===== src/rtl/uart_pkg.sv =====
// Shared UART definitions: transmitter FSM states and frame constants,
// also used by the receive path.
package uart_pkg;

    typedef enum logic [1:0] {
        IDLE,
        START,
        DATA,
        STOP
    } tx_state_t;

    localparam int CLKS_PER_BIT_DEFAULT = 87;
    localparam int DATA_BITS            = 8;
    localparam int FRAME_BITS           = 10;

endpackage


===== src/rtl/uart_tx_fifo.sv =====
// First-word-fall-through byte FIFO that buffers bytes waiting for the
// transmitter. rd_data always shows the head entry while empty is low.
module uart_tx_fifo #(
    parameter int DEPTH = 4
) (
    input  logic       clk_10,
    input  logic       reset,
    input  logic [7:0] wr_data,
    input  logic       wr_en,
    output logic       full,
    input  logic       rd_en,
    output logic [7:0] rd_data,
    output logic       empty
);

    localparam int AW = $clog2(DEPTH);

    logic [7:0]    mem [DEPTH];
    logic [AW-1:0] wr_ptr;
    logic [AW-1:0] rd_ptr;
    logic [AW:0]   count;
    logic          push;
    logic          pop;

    assign push    = wr_en && !full;
    assign pop     = rd_en && !empty;
    assign full    = (count == (AW+1)'(DEPTH));
    assign empty   = (count == '0);
    assign rd_data = mem[rd_ptr];

    // Storage is not reset; the pointers define what is valid.
    always_ff @(posedge clk_10) begin
        if (push) begin
            mem[wr_ptr] <= wr_data;
        end
    end

    always_ff @(posedge clk_10) begin
        if (reset) begin
            wr_ptr <= '0;
            rd_ptr <= '0;
            count  <= '0;
        end else begin
            if (push) begin
                wr_ptr <= wr_ptr + 1'b1;
            end
            if (pop) begin
                rd_ptr <= rd_ptr + 1'b1;
            end
            case ({push, pop})
                2'b10:   count <= count + 1'b1;
                2'b01:   count <= count - 1'b1;
                default: count <= count;
            endcase
        end
    end

endmodule


===== src/rtl/uart_tx.sv =====
// 8N1 UART transmitter: byte FIFO in front of a start/data/stop serialiser.
// state | meaning
// IDLE  | line high, waiting for the FIFO to hold a byte
// START | start bit (line low) for one bit period
// DATA  | eight data bits, LSB first, one bit period each
// STOP  | stop bit (line high); chains straight into START if more bytes wait
module uart_tx
    import uart_pkg::*;
#(
    parameter int CLKS_PER_BIT = CLKS_PER_BIT_DEFAULT,
    parameter int FIFO_DEPTH   = 4
) (
    input  logic       clk_10,
    input  logic       reset,
    input  logic [7:0] data,
    input  logic       valid,
    output logic       ready,
    output logic       uart,
    output logic       busy
);

    localparam int             BAUD_W    = (CLKS_PER_BIT > 1) ? $clog2(CLKS_PER_BIT) : 1;
    localparam int             BIT_W     = $clog2(DATA_BITS);
    localparam logic [BAUD_W-1:0] BAUD_LAST = BAUD_W'(CLKS_PER_BIT - 1);
    localparam logic [BIT_W-1:0]  BIT_LAST  = BIT_W'(DATA_BITS - 1);

    tx_state_t         state;
    tx_state_t         state_nxt;
    logic [BAUD_W-1:0] baud_cnt;
    logic [BAUD_W-1:0] baud_cnt_nxt;
    logic [BIT_W-1:0]  bit_idx;
    logic [BIT_W-1:0]  bit_idx_nxt;
    logic [7:0]        shift;
    logic [7:0]        shift_nxt;
    logic              uart_q;
    logic              uart_nxt;
    logic              busy_q;
    logic              baud_done;
    logic              fifo_full;
    logic              fifo_empty;
    logic              fifo_rd;
    logic [7:0]        fifo_data;

    uart_tx_fifo #(
        .DEPTH(FIFO_DEPTH)
    ) u_fifo (
        .clk_10 (clk_10),
        .reset  (reset),
        .wr_data(data),
        .wr_en  (valid),
        .full   (fifo_full),
        .rd_en  (fifo_rd),
        .rd_data(fifo_data),
        .empty  (fifo_empty)
    );

    assign ready     = !fifo_full;
    assign uart      = uart_q;
    assign busy      = busy_q;
    assign baud_done = (baud_cnt == BAUD_LAST);

    // uart_nxt is the level the line takes after the next edge, so the pin
    // lags the state by one cycle and comes straight from a flop.
    always_comb begin
        state_nxt    = state;
        baud_cnt_nxt = baud_done ? '0 : baud_cnt + 1'b1;
        bit_idx_nxt  = bit_idx;
        shift_nxt    = shift;
        fifo_rd      = 1'b0;
        uart_nxt     = 1'b1;
        case (state)
            IDLE: begin
                baud_cnt_nxt = '0;
                if (!fifo_empty) begin
                    fifo_rd   = 1'b1;
                    shift_nxt = fifo_data;
                    state_nxt = START;
                end
            end
            START: begin
                uart_nxt = 1'b0;
                if (baud_done) begin
                    bit_idx_nxt = '0;
                    state_nxt   = DATA;
                end
            end
            DATA: begin
                uart_nxt = shift[0];
                if (baud_done) begin
                    shift_nxt = shift >> 1;
                    if (bit_idx == BIT_LAST) begin
                        state_nxt = STOP;
                    end else begin
                        bit_idx_nxt = bit_idx + 1'b1;
                    end
                end
            end
            STOP: begin
                uart_nxt = 1'b1;
                if (baud_done) begin
                    if (!fifo_empty) begin
                        fifo_rd   = 1'b1;
                        shift_nxt = fifo_data;
                        state_nxt = START;
                    end else begin
                        state_nxt = IDLE;
                    end
                end
            end
            default: begin
                state_nxt = IDLE;
            end
        endcase
    end

    always_ff @(posedge clk_10) begin
        if (reset) begin
            state    <= IDLE;
            baud_cnt <= '0;
            bit_idx  <= '0;
            shift    <= '0;
            uart_q   <= 1'b1;
            busy_q   <= 1'b0;
        end else begin
            state    <= state_nxt;
            baud_cnt <= baud_cnt_nxt;
            bit_idx  <= bit_idx_nxt;
            shift    <= shift_nxt;
            uart_q   <= uart_nxt;
            busy_q   <= (state != IDLE) || !fifo_empty;
        end
    end

endmodule


===== config.mk =====
export PLATFORM = asap7
export DESIGN_NAME = uart_tx
export DESIGN_NICKNAME = d
export VERILOG_FILES = /design/src/rtl/uart_pkg.sv /design/src/rtl/uart_tx_fifo.sv /design/src/rtl/uart_tx.sv
export SDC_FILE = /design/constraint.sdc
export NUM_CORES = 1
export LEC_CHECK = 0
export BUFFER_PORTS_ARGS = -buffer_cell BUFx2_ASAP7_75t_R
export CELL_PAD_IN_SITES_DETAIL_PLACEMENT = 2
export CELL_PAD_IN_SITES_GLOBAL_PLACEMENT = 2
export CORE_MARGIN = 2
export CORE_UTILIZATION = 37
export CORNER = BC
export CTS_CLUSTER_DIAMETER = 8
export CTS_CLUSTER_SIZE = 40
export DETAILED_ROUTE_END_ITERATION = 6
export PLACE_DENSITY_LB_ADDON = 0.1
export SETUP_SLACK_MARGIN = 15.0
export SYNTH_ARGS = -nofsm -noshare
export SYNTH_HDL_FRONTEND = slang
export SYNTH_SLANG_ARGS = --single-unit

===== constraint.sdc =====
# times in ps, capacitances in fF
create_clock -name clk_10 -period 180 [get_ports clk_10]
set_clock_uncertainty 15 [all_clocks]
set_input_delay 0 -clock clk_10 [delete_from_list [all_inputs] [get_ports clk_10]]
set_output_delay 0 -clock clk_10 [all_outputs]
set_load 1 [all_outputs]

==> results.md, run 1 <==
- The detail route stage leaves a number of antenna-violating nets equal to 0.
- The worst hold path belongs to the class in2reg.
- STA classifies the critical path endpoint as a flip-flop.
- The arrival time at the worst endpoint is 213 ps.
- The post-layout instance count excluding filler cells is 564.
- The compound-cell area share of the yosys netlist is 0.235.
- The simple-gate area share of the yosys netlist is 0.258.
- The routed length per instance is 2.15 µm.
- The longest clock path from root to sink contains 2 buffers.
- The top-level I/O count is 14.
- Setup violations remaining at the end of the flow were counted as 25.
- The cell count after synthesis is 367.
- Leaving out fill and tap cells, the most frequent cells in the layout are DFFHQNx1_ASAP7_75t_R (61), BUFx2_ASAP7_75t_R (56), BUFx3_ASAP7_75t_R (47).
- The master cell of the clock root buffer is BUFx4_ASAP7_75t_R.
- The post-synthesis cell area is 46.9 µm².
- The signed area change from the synthesized netlist to the final layout is 33.1%.
- The floorplan die height is 15.3 µm.
- The register area share after synthesis is 0.392.
- The H-tree was split into 3 levels.
- The clock transition at the registers of the reported paths is 16 ps.
- Counting distinct cell types in the post-synthesis netlist gives 34.
- For this run, the total global-route usage over all layers was measured as 0.0627.
- The via count of the routed design is 3762.
- Setup repair after global routing could not meet its margin everywhere.
- The fraction of layout instances using a drive strength above 1 is 0.512.
- The number of global-route vias before repair came to 3700.
- The clock tree from TritonCTS is done.
- The cell count after placement is 485.
- After the first detailed-routing iteration, the DRC count stood at 68.
- Dividing the final minimum period by the clock period gives 1.08.
- In the routed layout, each cell is associated on average with a via count of 6.67.
- In this run, CTS created clock tree buffers numbering 9.
- The analysis attributes to cell leakage a power of 44.3 nW.
- Once routing completed, OpenROAD measured the worst setup slack at -14.8 ps.
- The routed design could run at a clock period as short as 195 ps.
- The relative contribution of combinational cells to total power is 0.423.
- The total of warnings raised by yosys is 1.
- The region available for standard cell placement spans 124 µm².
- For the pin with the worst max-slew slack, the measured transition is 46.4 ps.
- The clock share of power is 0.196.
- The floorplan step defined a die boundary enclosing 233 µm².
- In this run, synthesis produced a sequential element count of 63.
- Before antenna repair, the detailed router went through 4 iterations.
- The worst-path maximum fanout is 6.
- The required time at the endpoint of the critical path is 198 ps.
- The initial utilization of the core area, before any placement, comes to 0.379.
- Measured along the x axis, the die boundary spans 15.3 µm.
- By area, the combinational part of the netlist is dominated by simple AND/OR/NAND/NOR gates.
- Measured against its own limit, the worst slew margin works out to 0.855.
- Of the total synthesized cell area, the portion taken by XOR and XNOR cells is 0.0137.
- For this run, the leading register cell type out of synthesis is DFFHQNx1_ASAP7_75t_R.
- During placement, the flow inserted port buffers numbering 13.
- The analysis attributes to net switching a power of 0.000829 W.
- The share of total power dissipated in sequential elements is 0.381.
- Of the total synthesized cell area, the portion taken by full adders, half adders and majority gates is 0.
- The checks that failed: negative setup slack.
- The run finished, with violations left.
- The later pin in the worst-skew pair is clocked with a latency of 48 ps.
- The kind of start point of the critical path is a flip-flop.
- The global-route wire length before repair is 1.86 mm.
- Derived from the worst setup path, the maximum achievable clock frequency is 5.13 GHz.
- The net count after synthesis is 378.
- In the final design database the tool counted 489 nets.
- The HPWL after detailed placement is 723 µm.
- In the synthesized netlist the async set-or-reset flop fraction comes to 0.
- Of the total power, the share spent switching nets is 0.319.
- The number of clock sinks seen by CTS is 63.
- Max-cap violations in this run came to 0.
- The count of final hold-check violations is 0.
- The total length of routed wires is 1.21 mm.
- The peak supply drop is 17.9 mV.
- The mean instance size in the synthesized netlist is 0.128 µm².
- The largest net degree at the start of global routing is 22.
- The aggregate global routing overflow is 0.
- The number of inserted diodes is 0.
- The count of final max-slew check failures is 0.
- The power per unit of standard cell area is 41500 nW/µm².
- The internal power contribution is 0.00176 W.
- The routability-driven placement congestion ratio is 0.528.
- The worst setup path is of the reg2reg kind.
- The library cell used most frequently in the layout, excluding fill and tap cells, is DFFHQNx1_ASAP7_75t_R.
- The fill cell instance count of the final layout is 824.
- The floorplan has 41 rows.
- After detailed routing, the number of remaining DRC violations is 0.
- In this run the cell area measured after placement is 52.4 µm².
- The finished cells cover 62.4 µm².
==> synthesized netlist by cell type (2+ instances only) <==
| cell type | number | area share |
|---|---|---|
| OR4x1_ASAP7_75t_R | 5 | 0.011 |
| OA21x2_ASAP7_75t_R | 7 | 0.015 |
| AND3x1_ASAP7_75t_R | 20 | 0.037 |
| DFFHQNx1_ASAP7_75t_R | 63 | 0.39 |
| INVx1_ASAP7_75t_R | 41 | 0.038 |
| BUFx12f_ASAP7_75t_R | 3 | 0.017 |
| AO21x1_ASAP7_75t_R | 39 | 0.073 |
| BUFx3_ASAP7_75t_R | 2 | 0.0037 |
| AND4x1_ASAP7_75t_R | 12 | 0.026 |
| BUFx4f_ASAP7_75t_R | 2 | 0.0050 |
| NAND2x1_ASAP7_75t_R | 24 | 0.045 |
| AND2x2_ASAP7_75t_R | 11 | 0.021 |
| XNOR2x2_ASAP7_75t_R | 3 | 0.010 |
| OA31x2_ASAP7_75t_R | 3 | 0.014 |
| OR3x1_ASAP7_75t_R | 15 | 0.028 |
| OAI22x1_ASAP7_75t_R | 2 | 0.0062 |
| AO32x1_ASAP7_75t_R | 2 | 0.0050 |
| BUFx2_ASAP7_75t_R | 10 | 0.016 |
| BUFx6f_ASAP7_75t_R | 7 | 0.022 |
| OR2x2_ASAP7_75t_R | 4 | 0.0075 |
| NOR2x1_ASAP7_75t_R | 37 | 0.069 |
| OAI21x1_ASAP7_75t_R | 4 | 0.0099 |
| AO21x2_ASAP7_75t_R | 7 | 0.015 |
| OA211x2_ASAP7_75t_R | 34 | 0.085 |
==> per-layer routing <==
metal / vias up / GRT usage / routed length [µm]
M7: - / 0 / 0
M6: 0 / 0 / 0
M5: 0 / 0.0208 / 28
M4: 21 / 0.0149 / 63
M3: 129 / 0.131 / 612
M2: 2127 / 0.137 / 505
M1: 1485 / - / -
==> flip-flops by register name (all words and copies together), names as in the netlist, named ones only <==
name / cells
shift: 8
state: 2
bit_idx: 3
uart: 1
baud_cnt: 7
u_fifo.mem: 32
u_fifo.wr_ptr: 2
u_fifo.rd_ptr: 2
busy: 1
u_fifo.count: 3
==> critical path, stage by stage (launching register included) <==
cell and delay, ps:
DFFHQNx2_ASAP7_75t_R 53, BUFx6f_ASAP7_75t_R 20, AND2x4_ASAP7_75t_R 14, AO21x1_ASAP7_75t_R 18, OR3x1_ASAP7_75t_R 20, OA211x2_ASAP7_75t_R 29, AOI211x1_ASAP7_75t_R 10
==> stage by stage <==
step / util / TNS (ps) / hold slack (ps) / total power, W / setup slack (ps)
final: 0.504 / -134 / 3.15 / 0.00259 / -14.8
after global routing: 0.504 / -303 / 1.28 / 0.00268 / -19.1
after CTS: 0.495 / -67.8 / 0.0416 / 0.00253 / -7.51
after detailed placement: 0.424 / -180 / 3.34 / 0.00191 / -11.2
after global placement: 0.424 / -137 / 3.13 / 0.00190 / -9.52
after floorplan: - / -281 / -12.0 / 0.00177 / -9.87
==> power groups by stage <==
stage	Combinational [W]	Sequential, W	Clock, W
2_1_floorplan	0.000809	0.000961	0
3_3_place_gp	0.000925	0.000975	0
3_5_place_dp	0.000935	0.000977	0
4_1_cts	0.00104	0.000974	0.000514
5_1_grt	0.00115	0.000999	0.000528
6_report	0.00110	0.000988	0.000508
==> worst paths after layout <==
kind,from,end,slack [ps],depth (start not counted)
max reg2reg,flip-flop,shift[6],-15,6
min,data[7],u_fifo.mem[0][7],3,6
max,flip-flop,shift[6],-15,6
min reg2reg,u_fifo.mem[3][2],u_fifo.mem[3][2],30,2
==> final cells by class <==
class	instances	area [µm²]	share of cell area
Clock buffer	15	2.17	0.0348
Inverter	42	1.87	0.0299
Multi-Input combinational cell	239	26.1	0.419
Sequential cell	63	18.4	0.295
Tap cell	82	2.39	0.0383
Timing Repair Buffer	123	11.5	0.184
==> logic make-up after synthesis <==
| family | count (synthesis) |
|---|---|
| compound gates | 101 |
| xor+xnor | 4 |
| buf+inv | 66 |
| flops | 63 |
| simple gates | 133 |
==> repair_timing <==
action | 4_1_cts | 5_1_grt
resized for setup | 40 | 17
cloned | 4 | 2
setup endpoints to repair | 61 | 62
pin swaps | 21 | 14
setup buffers | 12 | 2
hold buffers | 44 | 0
endpoints found under the hold margin | 48 | 0
Note: power is estimated with default switching activity, not from simulation.
==> inputs of run 2 (changes only) <==
--- a/config.mk
+++ b/config.mk
@@ -7,3 +7,2 @@
 export LEC_CHECK = 0
-export BUFFER_PORTS_ARGS = -buffer_cell BUFx2_ASAP7_75t_R
 export CELL_PAD_IN_SITES_DETAIL_PLACEMENT = 2
@@ -11,3 +10,3 @@
 export CORE_MARGIN = 2
-export CORE_UTILIZATION = 37
+export CORE_UTILIZATION = 45
 export CORNER = BC
@@ -16,2 +15,3 @@
 export DETAILED_ROUTE_END_ITERATION = 6
+export DONT_BUFFER_PORTS = 1
 export PLACE_DENSITY_LB_ADDON = 0.1
==> constraint.sdc (replaced) <==
# times in ps, capacitances in fF
create_clock -name clk_10 -period 230 [get_ports clk_10]
set_clock_uncertainty 15 [all_clocks]
set_input_delay 0 -clock clk_10 [delete_from_list [all_inputs] [get_ports clk_10]]
set_output_delay 0 -clock clk_10 [all_outputs]
set_load 0.5 [all_outputs]
==> results.md, run 2 (synthesized netlist as in run 1, its figures left out) <==
- The register name with the most flops is u_fifo.mem.
- The number of buffers inserted by port buffering is 0 (-13).
- The latest clock arrival within the worst-skew pair came to 47 ps (about the same).
- The floorplan die height is 14.2 µm (-6.9%).
- The worst hold path depth is 6 (unchanged).
- The achievable clock frequency is 4.73 GHz (-7.9%).
- The aggregate global routing overflow is 0 (unchanged).
- The number of global-route vias before repair is 3578 (-3.3%).
- The sum of negative setup slack was 0 ps (+134 ps).
- The setup slack on the worst flop-to-flop path came to 18 ps (+33 ps).
- The delay of the slowest cell on the worst path is 51 ps (-2 ps).
- The start-to-end type of the worst setup path is reg2reg.
- The master cell of the clock root buffer is BUFx2_ASAP7_75t_R.
- The total die area is 202 µm² (-13%).
- The clock transition at the registers of the reported paths is 24 ps (+8 ps).
- The arrival time at the worst endpoint came to 244 ps (+30 ps).
- The site row count is 37 (-9.8%).
- The pre-CTS setup slack is 22.6 ps (+33.8 ps).
- The largest net degree at the start of global routing was 29 (+32%).
- The largest registers in the layout are u_fifo.mem x32, shift x8, baud_cnt x7.
- The worst hold slack is 3.30 ps (+0.148 ps).
- The buffer and inverter count on the worst path is 3 (+2).
- The post-detailed-route count of antenna-violating nets is 0 (unchanged).
- The worst hold path terminates at u_fifo.mem[2][7].
- The initial core utilization is 0.462 (+0.0834).
- The most repeated library cell on the critical path is BUFx3_ASAP7_75t_R.
- The routed length per instance came to 2.45 µm (+14%).
- The number of detailed-route iterations in the first pass is 4 (unchanged).
- The library cell used most frequently in the layout, excluding fill and tap cells, is BUFx2_ASAP7_75t_R.
- The setup slack after layout is 18.5 ps (+33.3 ps).
- The number of clock sinks seen by CTS was 63 (unchanged).
- The peak supply drop is 8.51 mV (-52%).
- The reg-to-reg endpoint is u_fifo.mem[0][3].
- The total length of routed wires is 1.24 mm (+2.6%).
- The final net count is 439 (-10%).
- The required time at the endpoint of the critical path is 262 ps (+64 ps).
- The count of final max-slew check failures came to 0 (unchanged).
- The flip-flop count of the largest register, all copies and words added came to 32 (unchanged).
- The final count of negative-setup-slack endpoints was 0 (-100%).
- The H-tree level count is 3 (unchanged).
- The clock period minus final worst setup slack is 212 ps (+16.7 ps).
- The count of max-cap constraint violations is 0 (unchanged).
- The count of final hold-check violations came to 0 (unchanged).
- The number of DRC markers after the initial detailed-route iteration is 121 (+78%).
- The power per unit of standard cell area was 33200 nW/µm² (-20%).
- The width of the chip is 14.2 µm (-6.9%).
- The area of the core region is 101 µm² (-18%).
- The critical path goes through BUFx3, OA21x2, AND3x1, BUFx3, NOR2x1, AO21x1, BUFx2.
- The cell family contributing the most delay on the critical path is buffers and inverters.
- The mean number of vias per cell is 7.24 (+8.6%).
- In this run the critical register-to-register path is launched from u_fifo.count[2].
- Setup repair after global routing left no endpoint under its margin.
- The final cycle utilization of the critical path is 0.920 (-0.162).
- The number of cells on the worst reg-to-reg path is 7 (+1).
- The start point of the worst hold path is data[7].
- The top-level I/O count was 14 (unchanged).
- The top cell types in the final layout, fill and taps aside, are BUFx2_ASAP7_75t_R (70), DFFHQNx1_ASAP7_75t_R (61), INVx1_ASAP7_75t_R (41).
- The kind of start point of the critical path is a flip-flop.
- The run finished with clean final reports.
- The via count of the routed design was 3664 (-2.6%).
- TritonCTS built the clock tree.
- The number of inserted diodes is 0 (unchanged).
- The final routed DRC violation total came to 0 (unchanged).
- Relative to the synthesized area, the layout overhead comes to 13.6%.
- The leakage power total is 32.9 nW (-26%).
- The overall global routing resource usage is 0.0768 (+0.0141).
- The global-route wire length before repair is 1.94 mm (+4.2%).
- The worst relative slew slack came to 0.772 (-0.0828).
- The worst-margin pin slew is 72.9 ps (+26.5 ps).
- The worst setup path is captured at a flip-flop.
- The worst-path maximum fanout is 16 (+10).
- The tightest min-delay check is of the in2reg type.
- The routability-driven placement congestion ratio is 0.534 (+1.0%).
- The maximum buffer depth of the clock tree is 2 (unchanged).
- The number of buffers created by CTS was 9 (unchanged).
- The slowest cell on the critical path is DFFHQNx2_ASAP7_75t_R.
- The HPWL after detailed placement came to 658 µm (-9.0%).
- The fraction of layout instances using a drive strength above 1 is 0.384 (-0.128).
[run 2: how the worst max path moves through the flow]
stage	from	depth (start not counted)	end	slack, ps
2_1_floorplan	u_fifo.count[1]	5	shift[0]	36
3_3_place_gp	state[1]	5	shift[7]	23
3_5_place_dp	state[1]	5	shift[7]	23
4_1_cts	u_fifo.count[2]	7	u_fifo.mem[0][2]	24
5_1_grt	u_fifo.count[2]	7	u_fifo.mem[0][3]	17
6_report	u_fifo.count[2]	7	u_fifo.mem[0][3]	18
[run 2: what timing repair did]
item,4_1_cts,5_1_grt
endpoints found under the hold margin,62,0
hold buffers,60,0
resized for setup,0,2
setup buffers,0,1
endpoints found under the setup margin,0,10
[run 2: cell type report]
| type | instances | area, µm² |
|---|---|---|
| Timing Repair Buffer | 74 | 5.66 |
| Clock inverter | 2 | 0.146 |
| Tap cell | 74 | 2.16 |
| Fill cell | 721 | 48.2 |
| Inverter | 42 | 1.85 |
| Sequential cell | 63 | 18.4 |
| Multi-Input combinational cell | 238 | 23.7 |
| Clock buffer | 13 | 1.31 |
[run 2: stage by stage]
step                      instances   util  cell area [µm²]  power, W
final                           506  0.525             53.3   0.00177
after global routing            506  0.525             53.3   0.00182
after CTS                       505  0.524             53.1   0.00173
after detailed placement        430  0.467             47.3   0.00142
after global placement          430  0.467             47.3   0.00141
after floorplan                 367      -             46.9   0.00137
[run 2: worst register-to-register path: stages, from the launching register on]
cell,delay (ps)
DFFHQNx2_ASAP7_75t_R,51
BUFx3_ASAP7_75t_R,21
OA21x2_ASAP7_75t_R,28
AND3x1_ASAP7_75t_R,22
BUFx3_ASAP7_75t_R,27
NOR2x1_ASAP7_75t_R,19
AO21x1_ASAP7_75t_R,17
BUFx2_ASAP7_75t_R,13
[run 2: power by group]
| group | switching, W | internal [W] | leakage [nW] |
|---|---|---|---|
| combinational | 0.000355 | 0.000378 | 21.7 |
| clock | 0.000156 | 0.000131 | 1.08 |
| sequential | 0.000106 | 0.000644 | 10.1 |
[run 2: per-layer routing]
metal | GRT usage | vias up | wire, µm
M1 | - | 1382 | -
M2 | 0.163 | 2093 | 484
M3 | 0.169 | 161 | 662
M4 | 0.0206 | 28 | 72
M5 | 0.0163 | 0 | 21
M6 | 0 | 0 | 0
M7 | 0 | - | 0
==> inputs of run 3 (changes only) <==
==> constraint.sdc (replaced) <==
# times in ps, capacitances in fF
create_clock -name clk_10 -period 230 [get_ports clk_10]
set_clock_uncertainty 15 [all_clocks]
set_input_delay 11.5 -clock clk_10 [delete_from_list [all_inputs] [get_ports clk_10]]
set_output_delay 11.5 -clock clk_10 [all_outputs]
set_load 0.5 [all_outputs]
==> results.md, run 3 (synthesized netlist as in run 1, its figures left out) <==
- The run finished with clean final reports.
- The post-layout instance count excluding filler cells is 499 (-1.4%).
- The count of final hold-check violations was 0 (unchanged).
- The worst setup path is of the reg2reg kind.
- The width of the chip is 14.2 µm (unchanged).
- Compared with the post-synthesis result, the final layout area differs by 13.4%.
- The number of buffers inserted by port buffering is 0 (unchanged).
- The arrival time at the worst endpoint is 229 ps (-14 ps).
- The leakage power total was 33.0 nW (+0.27%).
- The setup slack after layout is 24.9 ps (+6.41 ps).
- The clock period minus final worst setup slack is 205 ps (-6.41 ps).
- The switching power as a share of total power is 0.329 (-0.0198).
- The final routed DRC violation total came to 0 (unchanged).
- Leaving out fill and tap cells, the most frequent cells in the layout are DFFHQNx1_ASAP7_75t_R (63), BUFx2_ASAP7_75t_R (60), INVx1_ASAP7_75t_R (41).
- The worst-path maximum fanout was 10 (-6).
- The sequential share of power is 0.411 (-0.013).
- The overall global routing resource usage was 0.0691 (-0.00771).
- The internal power contribution is 0.00122 W (+5.5%).
- The master cell of the clock root buffer is BUFx2_ASAP7_75t_R.
- The total length of routed wires is 1.15 mm (-7.3%).
- The peak supply drop is 8.29 mV (-2.6%).
- The relative contribution of combinational cells to total power is 0.393 (-0.021).
- The via count of the routed design is 3487 (-4.8%).
- The cell count after placement is 430 (unchanged).
- The post-detailed-route count of antenna-violating nets is 0 (unchanged).
- The final core utilization is 0.525 (-0.000575).
- Setup repair after global routing left no endpoint under its margin.
- The area of the core region was 101 µm² (unchanged).
- The HPWL after detailed placement is 659 µm (+0.11%).
- The setup slack on the worst flop-to-flop path came to 25 ps (+6 ps).
- The clock transition at the registers of the reported paths is 24 ps (about the same).
- The top-level I/O count came to 14 (unchanged).
- The largest registers in the layout are u_fifo.mem x32, shift x8, baud_cnt x7.
- The aggregate global routing overflow is 0 (unchanged).
- The count of final max-slew check failures is 0 (unchanged).
- The number of global-route vias before repair is 3481 (-2.7%).
- The number of detailed-route iterations in the first pass is 6 (+2).
- The H-tree level count is 3 (unchanged).
- The floorplan die height is 14.2 µm (unchanged).
- The register name with the most flops is u_fifo.mem.
- The clock share of power was 0.196 (+0.034).
- The commonest non-fill, non-tap cell in the layout is DFFHQNx1_ASAP7_75t_R.
- The routed length per instance is 2.30 µm (-6.0%).
- The pre-CTS setup slack was 24.1 ps (+1.47 ps).
- The achievable clock frequency is 4.88 GHz (+3.1%).
- The initial core utilization was 0.462 (unchanged).
- The power per unit of standard cell area is 34100 nW/µm² (+2.5%).
- The worst relative slew slack is 0.772 (about the same).
- The total die area came to 202 µm² (unchanged).
- The latest clock arrival within the worst-skew pair is 47 ps (about the same).
- The routability-driven placement congestion ratio is 0.543 (+1.7%).
- The clock tree from TritonCTS is done.
- The final count of negative-setup-slack endpoints is 0 (unchanged).
- The maximum buffer depth of the clock tree came to 2 (unchanged).
- The class of the worst hold path is in2reg.
- The count of max-cap constraint violations came to 0 (unchanged).
- The overall power consumption is 0.00181 W (+2.4%).
- The post-CTS resize count came to 0 (unchanged).
- The site row count is 37 (unchanged).
- The fraction of layout instances using a drive strength above 1 is 0.369 (-0.0148).
- The required time at the endpoint of the critical path is 254 ps (-8 ps).
- The final cycle utilization of the critical path is 0.892 (-0.0279).
- The largest net degree at the start of global routing came to 29 (unchanged).
- The capturing element type of the critical path is a flip-flop.
- The sum of negative setup slack is 0 ps (unchanged).
- The power dissipated by switching net loads came to 0.000596 W (-3.4%).
- The number of inserted diodes was 0 (unchanged).
- The mean number of vias per cell was 6.99 (-3.5%).
- The flip-flop count of the largest register, all copies and words added is 32 (unchanged).
- The worst-margin pin slew is 73.1 ps (+0.242 ps).
- The final net count is 432 (-1.6%).
- The number of buffers created by CTS came to 9 (unchanged).
- The number of DRC markers after the initial detailed-route iteration is 107 (-12%).
- The global-route wire length before repair is 1.78 mm (-8.2%).
- The number of clock sinks seen by CTS is 63 (unchanged).
- The worst setup path is launched from a flip-flop.
-- run 3: cell type report --
type                            count  area (µm²)
Clock buffer                       15        1.91
Fill cell                         707        48.2
Inverter                           42        1.85
Multi-Input combinational cell    238        23.7
Sequential cell                    63        18.4
Tap cell                           74        2.16
Timing Repair Buffer               67        5.18
-- run 3: routing by layer --
layer,part of all wire,routed length (µm),up-vias,global-route usage
M1,-,-,1368,-
M2,0.41,473,1957,0.154
M3,0.49,568,137,0.144
M4,0.069,79,25,0.0199
M5,0.024,28,0,0.0163
M6,0,0,0,0
M7,0,0,-,0
-- run 3: path summary, 6_finish.rpt --
kind,cells past startpoint,start,endpoint
max,5,baud_cnt[4],shift[3]
min,4,reset,u_fifo.rd_ptr[1]
max reg2reg,5,baud_cnt[4],shift[3]
min reg2reg,2,shift[0],uart
-- run 3: critical path, cell delays in order (launching register included) --
cell	delay, ps
DFFHQNx1_ASAP7_75t_R	50
INVx1_ASAP7_75t_R	10
AND4x1_ASAP7_75t_R	39
AOI22x1_ASAP7_75t_R	28
OAI21x1_ASAP7_75t_R	33
AO21x2_ASAP7_75t_R	20
-- run 3: power groups by stage --
stage	registers (W)	clock network, W	logic, W
final	0.000746	0.000355	0.000712
after global placement	0.000756	0	0.000646
after global routing	0.000754	0.000369	0.000746
after floorplan	0.000746	0	0.000623
after CTS	0.000741	0.000356	0.000696
after detailed placement	0.000759	0	0.000655
-- run 3: through the flow --
stage / hold slack, ps / cell area (µm²)
finish: 2.11 / 53.2
global route: 0.508 / 53.2
CTS: 0.0289 / 52.8
detailed placement: -3.48 / 47.3
global placement: -3.20 / 47.3
floorplan: 0.0771 / 46.9
-- run 3: timing repair --
item / 4_1_cts / 5_1_grt
hold buffers: 49 / 2
setup endpoints to repair: 0 / 7
setup buffers: 0 / 3
hold endpoints to repair: 55 / 3
